### src/rtl/config_pkg.sv
`default_nettype none
// ============================================================================
// Module   : config_pkg
// Purpose  : Shared definitions for the config_reg SPI bridge: register map,
//            serial frame geometry and bridge state encoding.
// Revision : 1.0 - initial release
// ============================================================================
package config_pkg;

    // Register map of config_reg; the encoding is the 3-bit frame address.
    typedef enum logic [2:0] {
        adc0_reg       = 3'd0,
        adc1_reg       = 3'd1,
        adc2_reg       = 3'd2,
        adc3_reg       = 3'd3,
        analog_test    = 3'd4,
        digital_test   = 3'd5,
        amp_gain       = 3'd6,
        digital_config = 3'd7
    } register;

    // Frame geometry: rw | addr[2:0] | reserved[3:0] | data[15:0], MSB first.
    localparam int FRAME_BITS = 24;
    localparam int HDR_BITS   = 8;
    localparam int RSVD_MSB   = 19;
    localparam int RSVD_LSB   = 16;

    // Reserved field position relative to the 8-bit header.
    localparam int HDR_RSVD_MSB = RSVD_MSB - (FRAME_BITS - HDR_BITS);
    localparam int HDR_RSVD_LSB = RSVD_LSB - (FRAME_BITS - HDR_BITS);

    // Width of the per-frame rising-edge counter.
    localparam int CNT_W = $clog2(FRAME_BITS);

    // Bridge state machine encoding.
    typedef enum logic [2:0] {
        IDLE   = 3'd0,
        HEADER = 3'd1,
        FETCH  = 3'd2,
        DATA   = 3'd3,
        COMMIT = 3'd4,
        DRAIN  = 3'd5
    } state_e;

endpackage : config_pkg
`default_nettype wire

### src/rtl/sync_edge_detect.sv
`default_nettype none
// ============================================================================
// Module   : sync_edge_detect
// Purpose  : Multi-flop synchronizer for an asynchronous level, with
//            single-cycle rise/fall pulses derived from the synchronized value.
// Revision : 1.0 - initial release
// ============================================================================
module sync_edge_detect #(
    parameter int   SYNC_STAGES = 2,
    parameter logic RESET_VAL   = 1'b0
) (
    input  logic clk,
    input  logic reset,
    input  logic d,
    output logic q,
    output logic rise,
    output logic fall
);

    logic [SYNC_STAGES-1:0] sync_q, sync_d;
    logic                   prev_q, prev_d;

    // Shift the raw input into the synchronizer chain and remember the last output.
    always_comb begin
        sync_d = (sync_q << 1) | SYNC_STAGES'(d);
        prev_d = sync_q[SYNC_STAGES-1];
    end

    // Synchronizer and edge-history registers.
    always_ff @(posedge clk or negedge reset) begin
        if (!reset) begin
            sync_q <= {SYNC_STAGES{RESET_VAL}};
            prev_q <= RESET_VAL;
        end else begin
            sync_q <= sync_d;
            prev_q <= prev_d;
        end
    end

    assign q    = sync_q[SYNC_STAGES-1];
    assign rise =  q & ~prev_q;
    assign fall = ~q &  prev_q;

endmodule : sync_edge_detect
`default_nettype wire

### src/rtl/config_spi_bridge.sv
`default_nettype none
// ============================================================================
// Module   : config_spi_bridge
// Purpose  : SPI mode-0 slave, oversampled in the clk domain, that turns
//            24-bit frames into register writes/reads on config_reg.
// Revision : 1.0 - initial release
// ============================================================================
module config_spi_bridge
    import config_pkg::*;
#(
    parameter int ADDR_W      = 3,
    parameter int DATA_W      = 16,
    parameter int SYNC_STAGES = 2
) (
    input  logic              clk,
    input  logic              reset,
    input  logic              sclk,
    input  logic              cs_n,
    input  logic              mosi,
    output logic              miso,
    output logic              write,
    output logic [ADDR_W-1:0] address,
    output logic [DATA_W-1:0] data_in,
    input  logic [DATA_W-1:0] data_out,
    output logic              busy,
    output logic              frame_err
);

    // ------------------------------------------------------------------
    // Input synchronization
    // ------------------------------------------------------------------
    logic sclk_lvl_unused, sclk_rise, sclk_fall;
    logic cs_s, cs_rise, cs_fall;

    sync_edge_detect #(
        .SYNC_STAGES (SYNC_STAGES),
        .RESET_VAL   (1'b0)
    ) u_sclk_sync (
        .clk   (clk),
        .reset (reset),
        .d     (sclk),
        .q     (sclk_lvl_unused),
        .rise  (sclk_rise),
        .fall  (sclk_fall)
    );

    // cs_n resets to 0 so that a frame already in flight when reset releases
    // never shows up as a falling edge; only a fresh cs_n fall starts a frame.
    sync_edge_detect #(
        .SYNC_STAGES (SYNC_STAGES),
        .RESET_VAL   (1'b0)
    ) u_cs_sync (
        .clk   (clk),
        .reset (reset),
        .d     (cs_n),
        .q     (cs_s),
        .rise  (cs_rise),
        .fall  (cs_fall)
    );

    logic [SYNC_STAGES-1:0] mosi_sync_q, mosi_sync_d;
    logic                   mosi_s;

    // Plain level synchronizer for the data input.
    always_comb begin
        mosi_sync_d = (mosi_sync_q << 1) | SYNC_STAGES'(mosi);
    end

    // Data-input synchronizer registers.
    always_ff @(posedge clk or negedge reset) begin
        if (!reset) begin
            mosi_sync_q <= '0;
        end else begin
            mosi_sync_q <= mosi_sync_d;
        end
    end

    assign mosi_s = mosi_sync_q[SYNC_STAGES-1];

    // ------------------------------------------------------------------
    // Frame state machine
    // ------------------------------------------------------------------
    state_e              state_q, state_d;
    logic [CNT_W-1:0]    bit_cnt_q, bit_cnt_d;
    logic [HDR_BITS-2:0] hdr_q, hdr_d;
    logic [DATA_W-1:0]   sr_q, sr_d;
    logic                rw_q, rw_d;
    logic                fetch_ph_q, fetch_ph_d;
    logic [ADDR_W-1:0]   address_q, address_d;
    logic [DATA_W-1:0]   data_in_q, data_in_d;
    logic                miso_q, miso_d;
    logic                frame_err_q, frame_err_d;

    // Header and data word as they look including the bit arriving this cycle.
    logic [HDR_BITS-1:0] hdr_full;
    logic [DATA_W-1:0]   sr_shift_in;

    assign hdr_full    = {hdr_q, mosi_s};
    assign sr_shift_in = {sr_q[DATA_W-2:0], mosi_s};

    // Next-state, shift-register and output-register logic.
    always_comb begin
        state_d     = state_q;
        bit_cnt_d   = bit_cnt_q;
        hdr_d       = hdr_q;
        sr_d        = sr_q;
        rw_d        = rw_q;
        fetch_ph_d  = fetch_ph_q;
        address_d   = address_q;
        data_in_d   = data_in_q;
        miso_d      = miso_q;
        frame_err_d = 1'b0;

        case (state_q)
            IDLE: begin
                miso_d = 1'b0;
                if (cs_fall) begin
                    state_d   = HEADER;
                    bit_cnt_d = '0;
                    hdr_d     = '0;
                end
            end

            HEADER: begin
                if (cs_rise) begin
                    frame_err_d = 1'b1;
                    miso_d      = 1'b0;
                    state_d     = IDLE;
                end else if (sclk_rise) begin
                    hdr_d     = hdr_full[HDR_BITS-2:0];
                    bit_cnt_d = bit_cnt_q + CNT_W'(1);
                    if (bit_cnt_q == CNT_W'(HDR_BITS - 1)) begin
                        if (hdr_full[HDR_RSVD_MSB:HDR_RSVD_LSB] != '0) begin
                            frame_err_d = 1'b1;
                            state_d     = DRAIN;
                        end else begin
                            rw_d       = hdr_full[HDR_BITS-1];
                            address_d  = hdr_full[HDR_BITS-2 -: ADDR_W];
                            fetch_ph_d = 1'b0;
                            state_d    = hdr_full[HDR_BITS-1] ? DATA : FETCH;
                        end
                    end
                end
            end

            // Cycle 1 presents the address; cycle 2 captures the read data.
            FETCH: begin
                if (cs_rise) begin
                    frame_err_d = 1'b1;
                    miso_d      = 1'b0;
                    state_d     = IDLE;
                end else if (!fetch_ph_q) begin
                    fetch_ph_d = 1'b1;
                end else begin
                    sr_d    = data_out;
                    state_d = DATA;
                end
            end

            DATA: begin
                if (cs_rise) begin
                    frame_err_d = 1'b1;
                    miso_d      = 1'b0;
                    state_d     = IDLE;
                end else if (sclk_rise) begin
                    bit_cnt_d = bit_cnt_q + CNT_W'(1);
                    if (rw_q) begin
                        sr_d = sr_shift_in;
                    end
                    if (bit_cnt_q == CNT_W'(FRAME_BITS - 1)) begin
                        if (rw_q) begin
                            data_in_d = sr_shift_in;
                            state_d   = COMMIT;
                        end else begin
                            state_d   = DRAIN;
                        end
                    end
                end else if (sclk_fall && !rw_q) begin
                    miso_d = sr_q[DATA_W-1];
                    sr_d   = {sr_q[DATA_W-2:0], 1'b0};
                end
            end

            COMMIT: begin
                state_d = DRAIN;
            end

            // Last read bit stays on miso until the controller deselects.
            DRAIN: begin
                if (cs_s) begin
                    miso_d  = 1'b0;
                    state_d = IDLE;
                end
            end

            default: begin
                state_d = IDLE;
            end
        endcase
    end

    // State and datapath registers.
    always_ff @(posedge clk or negedge reset) begin
        if (!reset) begin
            state_q     <= IDLE;
            bit_cnt_q   <= '0;
            hdr_q       <= '0;
            sr_q        <= '0;
            rw_q        <= 1'b0;
            fetch_ph_q  <= 1'b0;
            address_q   <= '0;
            data_in_q   <= '0;
            miso_q      <= 1'b0;
            frame_err_q <= 1'b0;
        end else begin
            state_q     <= state_d;
            bit_cnt_q   <= bit_cnt_d;
            hdr_q       <= hdr_d;
            sr_q        <= sr_d;
            rw_q        <= rw_d;
            fetch_ph_q  <= fetch_ph_d;
            address_q   <= address_d;
            data_in_q   <= data_in_d;
            miso_q      <= miso_d;
            frame_err_q <= frame_err_d;
        end
    end

    assign miso      = miso_q;
    assign write     = (state_q == COMMIT);
    assign address   = address_q;
    assign data_in   = data_in_q;
    assign busy      = (state_q != IDLE);
    assign frame_err = frame_err_q;

endmodule : config_spi_bridge
`default_nettype wire

### config.mk
export PLATFORM = ihp-sg13g2
export DESIGN_NAME = config_spi_bridge
export DESIGN_NICKNAME = d
export VERILOG_FILES = /design/src/rtl/config_pkg.sv /design/src/rtl/sync_edge_detect.sv /design/src/rtl/config_spi_bridge.sv
export SDC_FILE = /design/constraint.sdc
export NUM_CORES = 1
export LEC_CHECK = 0
export ABC_AREA = 1
export BUFFER_PORTS_ARGS = -buffer_cell sg13g2_buf_1
export CAP_MARGIN = 20
export CORE_MARGIN = 22
export CORE_UTILIZATION = 27
export CTS_CLUSTER_DIAMETER = 60
export DETAILED_ROUTE_END_ITERATION = 10
export PLACE_DENSITY_LB_ADDON = 0.05
export SYNTH_ARGS = -nofsm -noshare
export SYNTH_HDL_FRONTEND = slang
export SYNTH_SLANG_ARGS = --single-unit
### constraint.sdc
create_clock -name clk -period 1 [get_ports clk]
set_input_delay 0.15 -clock clk [delete_from_list [all_inputs] [get_ports clk]]
set_output_delay 0.15 -clock clk [all_outputs]
set_load 0.02 [all_outputs]
# ---- Yosys cells after proc, flatten, opt, wreduce, memory -nomap -nowiden
# Index checks and enable logic that the tools add are counted.
dict set report totals {
  inputBits 21
  ff_bits 62
  out_inout_bits 23
}
dict set report classes {
  n_mux 47
  n_eq_ne 28
  add_sub_neg 1
  n_bitwise 13
  n_reduce_logical 21
}
# cell count
set ops {}
lappend ops {{16-bit 2-to-1 mux} 6}
lappend ops {{3-bit 2-to-1 mux} 11}
lappend ops {{16-bit case mux with 2 select lines} 1}
lappend ops {{3-bit inequality test (second input constant)} 9}
lappend ops {{7-bit 2-to-1 mux} 3}
lappend ops {{2-bit inequality test (second input constant)} 9}
lappend ops {{3-bit case mux with 6 select lines} 1}
lappend ops {{1-bit 2-to-1 mux} 17}
lappend ops {{5-bit 2-to-1 mux} 3}
lappend ops {{5-bit AND reduction} 3}
lappend ops {{7-bit case mux with 2 select lines} 1}
lappend ops {{6-bit AND reduction} 2}
lappend ops {{5-bit case mux with 2 select lines} 1}
lappend ops {{4-bit AND reduction} 2}
lappend ops {{2-bit nonzero test} 4}
lappend ops {{4-bit nonzero test} 2}
lappend ops {{7-bit AND reduction} 1}
lappend ops {{3-bit by 2-bit == test with 1-bit output (second input constant)} 2}
lappend ops {{3-bit == test (second input constant)} 2}
lappend ops {{2-bit by 1-bit inequality test with 1-bit output (second input constant)} 3}
lappend ops {{1-bit NOT} 6}
lappend ops {{2-bit by 1-bit bitwise OR with 2-bit output} 3}
lappend ops {{2-bit OR reduction} 3}
lappend ops {{5-bit by 1-bit adder with 5-bit output (second input constant)} 1}
lappend ops {{10 further kinds} 14}

# ---- Longest topological paths before layout
dict set report depth {
  word_depth 7
  mapped_depth 10
  mapped_depth_nobuf 10
}

# ---- By module
# Synthesis repeated with hierarchy kept, for this count alone.
dict set report unflattened {
  cells_unflattened 329
  area_unflattened_um2 5298.0
}
# mod seq_area_each_um2 area_per_inst_um2 cells_per_inst n_inst
set by_module_without_submodules {}
lappend by_module_without_submodules {config_spi_bridge 2743.4 4931.5 315 1}
lappend by_module_without_submodules {sync_edge_detect 147.0 183.3 7 2}

# ---- Least setup slack after synthesis
# No wires, ideal clock.
dict set report synth_timing {
  path_kind {reg2reg}
  start {register state_q[0]}
  end {register data_in_q[10], in the netlist data_in[10]}
  arrival_time_ps 882
  synth_period_minus_slack_ps 1009
  path_slack_ps -9
  t_required_ps 873
  stages_incl_launch_ff 9
  path_cell_list {dfrbpq_1 -> inv_1 -> nor2_2 -> nand2_2 -> nor2_2 -> nand4_1 -> buf_2 -> buf_4 -> o21ai_1}
}
dict set report synth_via {
  elab_chain_len 2
}
# item line
set synth_lines {}
lappend synth_lines {{start, declared} config_spi_bridge.sv:83} ;# state_e state_q, state_d;
lappend synth_lines {{start signal, assigned} config_spi_bridge.sv:216} ;# state_q <= state_d;
lappend synth_lines {{3-bit by 2-bit == test with 1-bit output} config_spi_bridge.sv:114} ;# case (state_q)
lappend synth_lines {{5-bit AND reduction (no line)} -}
lappend synth_lines {{end signal, assigned} config_spi_bridge.sv:223} ;# data_in_q <= data_in_d;
lappend synth_lines {{end, declared} config_spi_bridge.sv:90} ;# logic [DATA_W-1:0] data_in_q, data_in_d;
# Every way passes these cells.
# A chain may end at the register's enable or synchronous reset.

# ---- Worst setup path in the final report
dict set report layout_timing {
  start {register state_q[0]}
  end {register sr_q[8]}
}
dict set report layout_via {
  elab_chain_len 3
  word_cells_on_any_way 10
}
# item line
set layout_lines {}
lappend layout_lines {{3-bit by 2-bit == test with 1-bit output} config_spi_bridge.sv:114}
lappend layout_lines {{3-bit inequality test (no line), or another cell as far along} -}
lappend layout_lines {{6-bit AND reduction (no line)} -}
lappend layout_lines {{end signal, assigned} config_spi_bridge.sv:219} ;# sr_q <= sr_d;
lappend layout_lines {{end, declared} config_spi_bridge.sv:86} ;# logic [DATA_W-1:0] sr_q, sr_d;
# Parallel ways exist; a longest one is shown, timed or not.

==> key figures <==
Run status
  • Status: finished with violations
  • Failing checks: max-fanout violations, negative setup slack

Final layout
  • Nets: 494
  • Fraction of layout cells with a size suffix above 1: 25.5%
  • Finished Layout Cells: 486
  • Commonest non-fill, non-tap cell in the layout: buf_1
  • Inserted Diodes: 0
  • Most frequent cells in the layout: buf_1 (109), o21ai_1 (62), nand2_1 (56), dfrbpq_1 (54), inv_1 (38)
  • Area grow syn2layout: 38.9%

Detailed routing
  • Drt initial violations: 105
  • DR vias: 2,517
  • Wl on Metal2: 5930 um
  • ANT nets after route: 0
  • Drt via density: 5.18
  • Metal4 routed WL: 182 um
  • Drt first pass iters: 4
  • Metal3 routed wirelength: 4670 um
  • WL/cell: 22.2 um
  • DRC: 0
  • Routed wire length: 10,800 um

Synth
  • Netlist Area Pre-Place: 0.00515 mm^2
  • Post-synthesis mux area share: 0.353%
  • Syn. warnings: 1
  • Yosys reg bits: 62
  • Synthesized area per cell: 15.8 um^2
  • Post-synthesis sequential area ratio: 59.0%
  • Simple-gate share of the synthesized area: 21.1%
  • Complex-gate fraction of the synthesized area: 12.8%
  • Main combinational cell family by area after synthesis: simple AND/OR/NAND/NOR gates
  • Yosys cell types: 23
  • Largest area contributor in the netlist: dfrbpq_1
  • Cell count after synthesis: 326
  • Top post-synthesis cells by area: dfrbpq_1 (59%), nand2_1 (12%), o21ai_1 (11%), inv_1 (4.4%), nor2_1 (2.8%)
  • Syn nets: 347
  • Post-synthesis xor/xnor area fraction: 0.282%
  • Synth top area share: 59.0%

Die
  • Die Footprint: 0.0331 mm^2
  • Core area: 0.0187 mm^2
  • Die Span X: 182 um
  • FP Rows: 36
  • Tap cells: 0
  • Num ports: 44
  • Initial Util: 27.4%
  • DIE HEIGHT: 182 um

Global routing
  • Initial antenna violation count: 0
  • First-pass GRT wire length: 17,100 um
  • Total gr overflow: 0
  • Largest net degree at the start of global routing: 17
  • Total track usage: 4.61%
  • Vias in the first global route: 2,692

Clocking
  • Clock Sinks: 62
  • H-tree depth: 4
  • Clock slew at reported path FFs: 0.03 ns
  • CTS Buf Count: 17
  • Clock Path Buffers: 2
  • CTS tree: built
  • Clock root buffer master: buf_4
  • Worst skew pair latency: 0.33 ns

Power
  • Power Internal: 6.66 mW
  • Sw power: 2.29 mW
  • Sw Ratio: 25.6%
  • Leak pwr: 758 nW
  • Sequential Power Share: 47.9%
  • Pwr Density: 1250 mW/mm^2
  • Combinational share of power: 28.2%
  • Overall power: 8.95 mW
  • Power share of the clock group: 23.9%
  • Worst VDD drop: 12,800 uV

Timing
  • Fin. max-slew vios: 0
  • Final worst slack: -0.0903 ns
  • Final worst path period share: 109%
  • Relative max-transition margin: 92.5%
  • RSZ-0062 raised after global routing: true
  • Final Hold Viols: 0
  • Max-fanout violation count: 1
  • Worst Tran Pin Value: 0.187 ns
  • Count of final setup violators: 46
  • Period minus WS final: 1.09 ns
  • Clock Skew: 0.00819 ns
  • Max Fclk: 0.917 GHz

Placed design
  • GPL Wtd Cong: 0.494
  • Post-DP HPWL: 7840 um
  • Cells after DPL: 433
  • Port bufs: 43

Hold path
  • Worst hold path depth: 5
  • Worst hold path class: input port to flop

Critical path
  • Worst path required time: 1.20 ns
  • R2r worst-path depth: 9
  • Kind of critical path: flop to flop
  • Setup crit end kind: flop
  • Worst-path maximum fanout: 8
  • CP arrival: 1.29 ns
  • Type of origin of the critical path: flop

Job
  • Maxcap violations: 0
[area by class of cell]
| cell class | count | area, um^2 |
|---|---|---|
| flip-flops and latches | 62 | 3050 |
| inverters | 42 | 247 |
| multi-input cells | 212 | 1950 |
| repair buffers | 138 | 1400 |
| clock inverters | 2 | 10.9 |
| clock buffers | 30 | 486 |
| fillers | 1242 | 11600 |
[timing repair]
item | 4_1_cts | 5_1_grt
resized for setup | 50 | 35
pin swaps | 14 | 24
endpoints found under the hold margin | 3 | 0
setup endpoints to repair | 52 | 56
setup buffers | 17 | 7
hold buffers | 3 | 0
[Yosys cell counts]
library cell   n
buf_4          3
dfrbpq_1      62
nor2b_1        2
a22oi_1        1
mux2_1         1
nor2_1        20
and2_1         2
o21ai_1       62
nand2b_1       4
nand3_1       11
nor3_2         1
buf_2          4
nand2_1       85
nor3_1         4
a21o_1         1
a21oi_1        8
nand2_2        4
xnor2_1        1
nor2_2         3
nand4_1        1
buf_1          3
inv_1         42
nand3b_1       1
[per-stage QoR]
step / setup slack, ns / TNS, ns / instance area, um^2 / utilization (%) / hold WS (ns)
6_report: -0.0903 / -2.18 / 7150 / 38.1 / 0.0661
5_1_grt: -0.177 / -5.64 / 7150 / 38.1 / 0.0476
4_1_cts: -0.0788 / -1.47 / 6940 / 37.0 / 0.0530
3_5_place_dp: -0.0777 / -2.00 / 6100 / 32.5 / 0.184
3_3_place_gp: -0.0876 / -2.42 / 6100 / 32.5 / 0.186
2_1_floorplan: 0.0232 / 0 / 5150 / - / 0.182
[final timing paths]
check	from	to	slack, ns
worst max register to register	state_q[0]	sr_q[8]	-0.09
worst min register to register	mosi_sync_q[0]	mosi_sync_q[1]	0.19
worst min-delay path	data_out[4]	sr_q[4]	0.07
min in group asynchronous	reset	sr_q[4]	0.11
max in group asynchronous	reset	data_in[3]	0.61
worst max-delay path	state_q[0]	sr_q[8]	-0.09
[per-layer routing]
| metal | up-vias | share of wire [%] | track usage, % |
|---|---|---|---|
| Metal1 | 1400 | - | - |
| Metal2 | 1081 | 55 | 11.6 |
| Metal4 | 0 | 1.7 | 0 |
| Metal3 | 36 | 43 | 7.31 |
| Metal5 | - | 0 | 0 |
[registers in the layout, indices dropped and copies added, names as in the netlist]
signal and flops:
fetch_ph_q 1, hdr_q 7, bit_cnt_q 5, address 3
mosi_sync_q 2, miso 1, sr_q 16, data_in 16
frame_err 1, u_cs_sync.sync_q 2, u_sclk_sync.sync_q 2, state_q 3
u_sclk_sync.prev_q 1, rw_q 1, u_cs_sync.prev_q 1
[worst max-delay path, stage by stage (launching register included)]
cell	delay [ns]
dfrbpq_2	0.23
buf_2	0.10
nand2_2	0.07
nor2_2	0.09
nand2_2	0.07
a21oi_2	0.07
nor3_2	0.07
buf_8	0.10
buf_16	0.08
o21ai_1	0.09
[power groups by stage]
stage / registers (mW) / clock network [mW] / logic, mW
global route: 4.32 / 2.32 / 2.82
floorplan: 4.27 / 0 / 1.13
global placement: 4.28 / 0 / 1.98
finish: 4.29 / 2.14 / 2.53
detailed placement: 4.28 / 0 / 1.96
CTS: 4.27 / 2.19 / 2.29
[kinds of logic after synthesis]
group	count (synthesis)
XOR/XNOR	1
AO/OA/AOI/OAI	72
AND/OR/NAND/NOR	138
multiplexers	1
buffers and inverters	52
flip-flops	62
(Power assumes the default switching activity.)
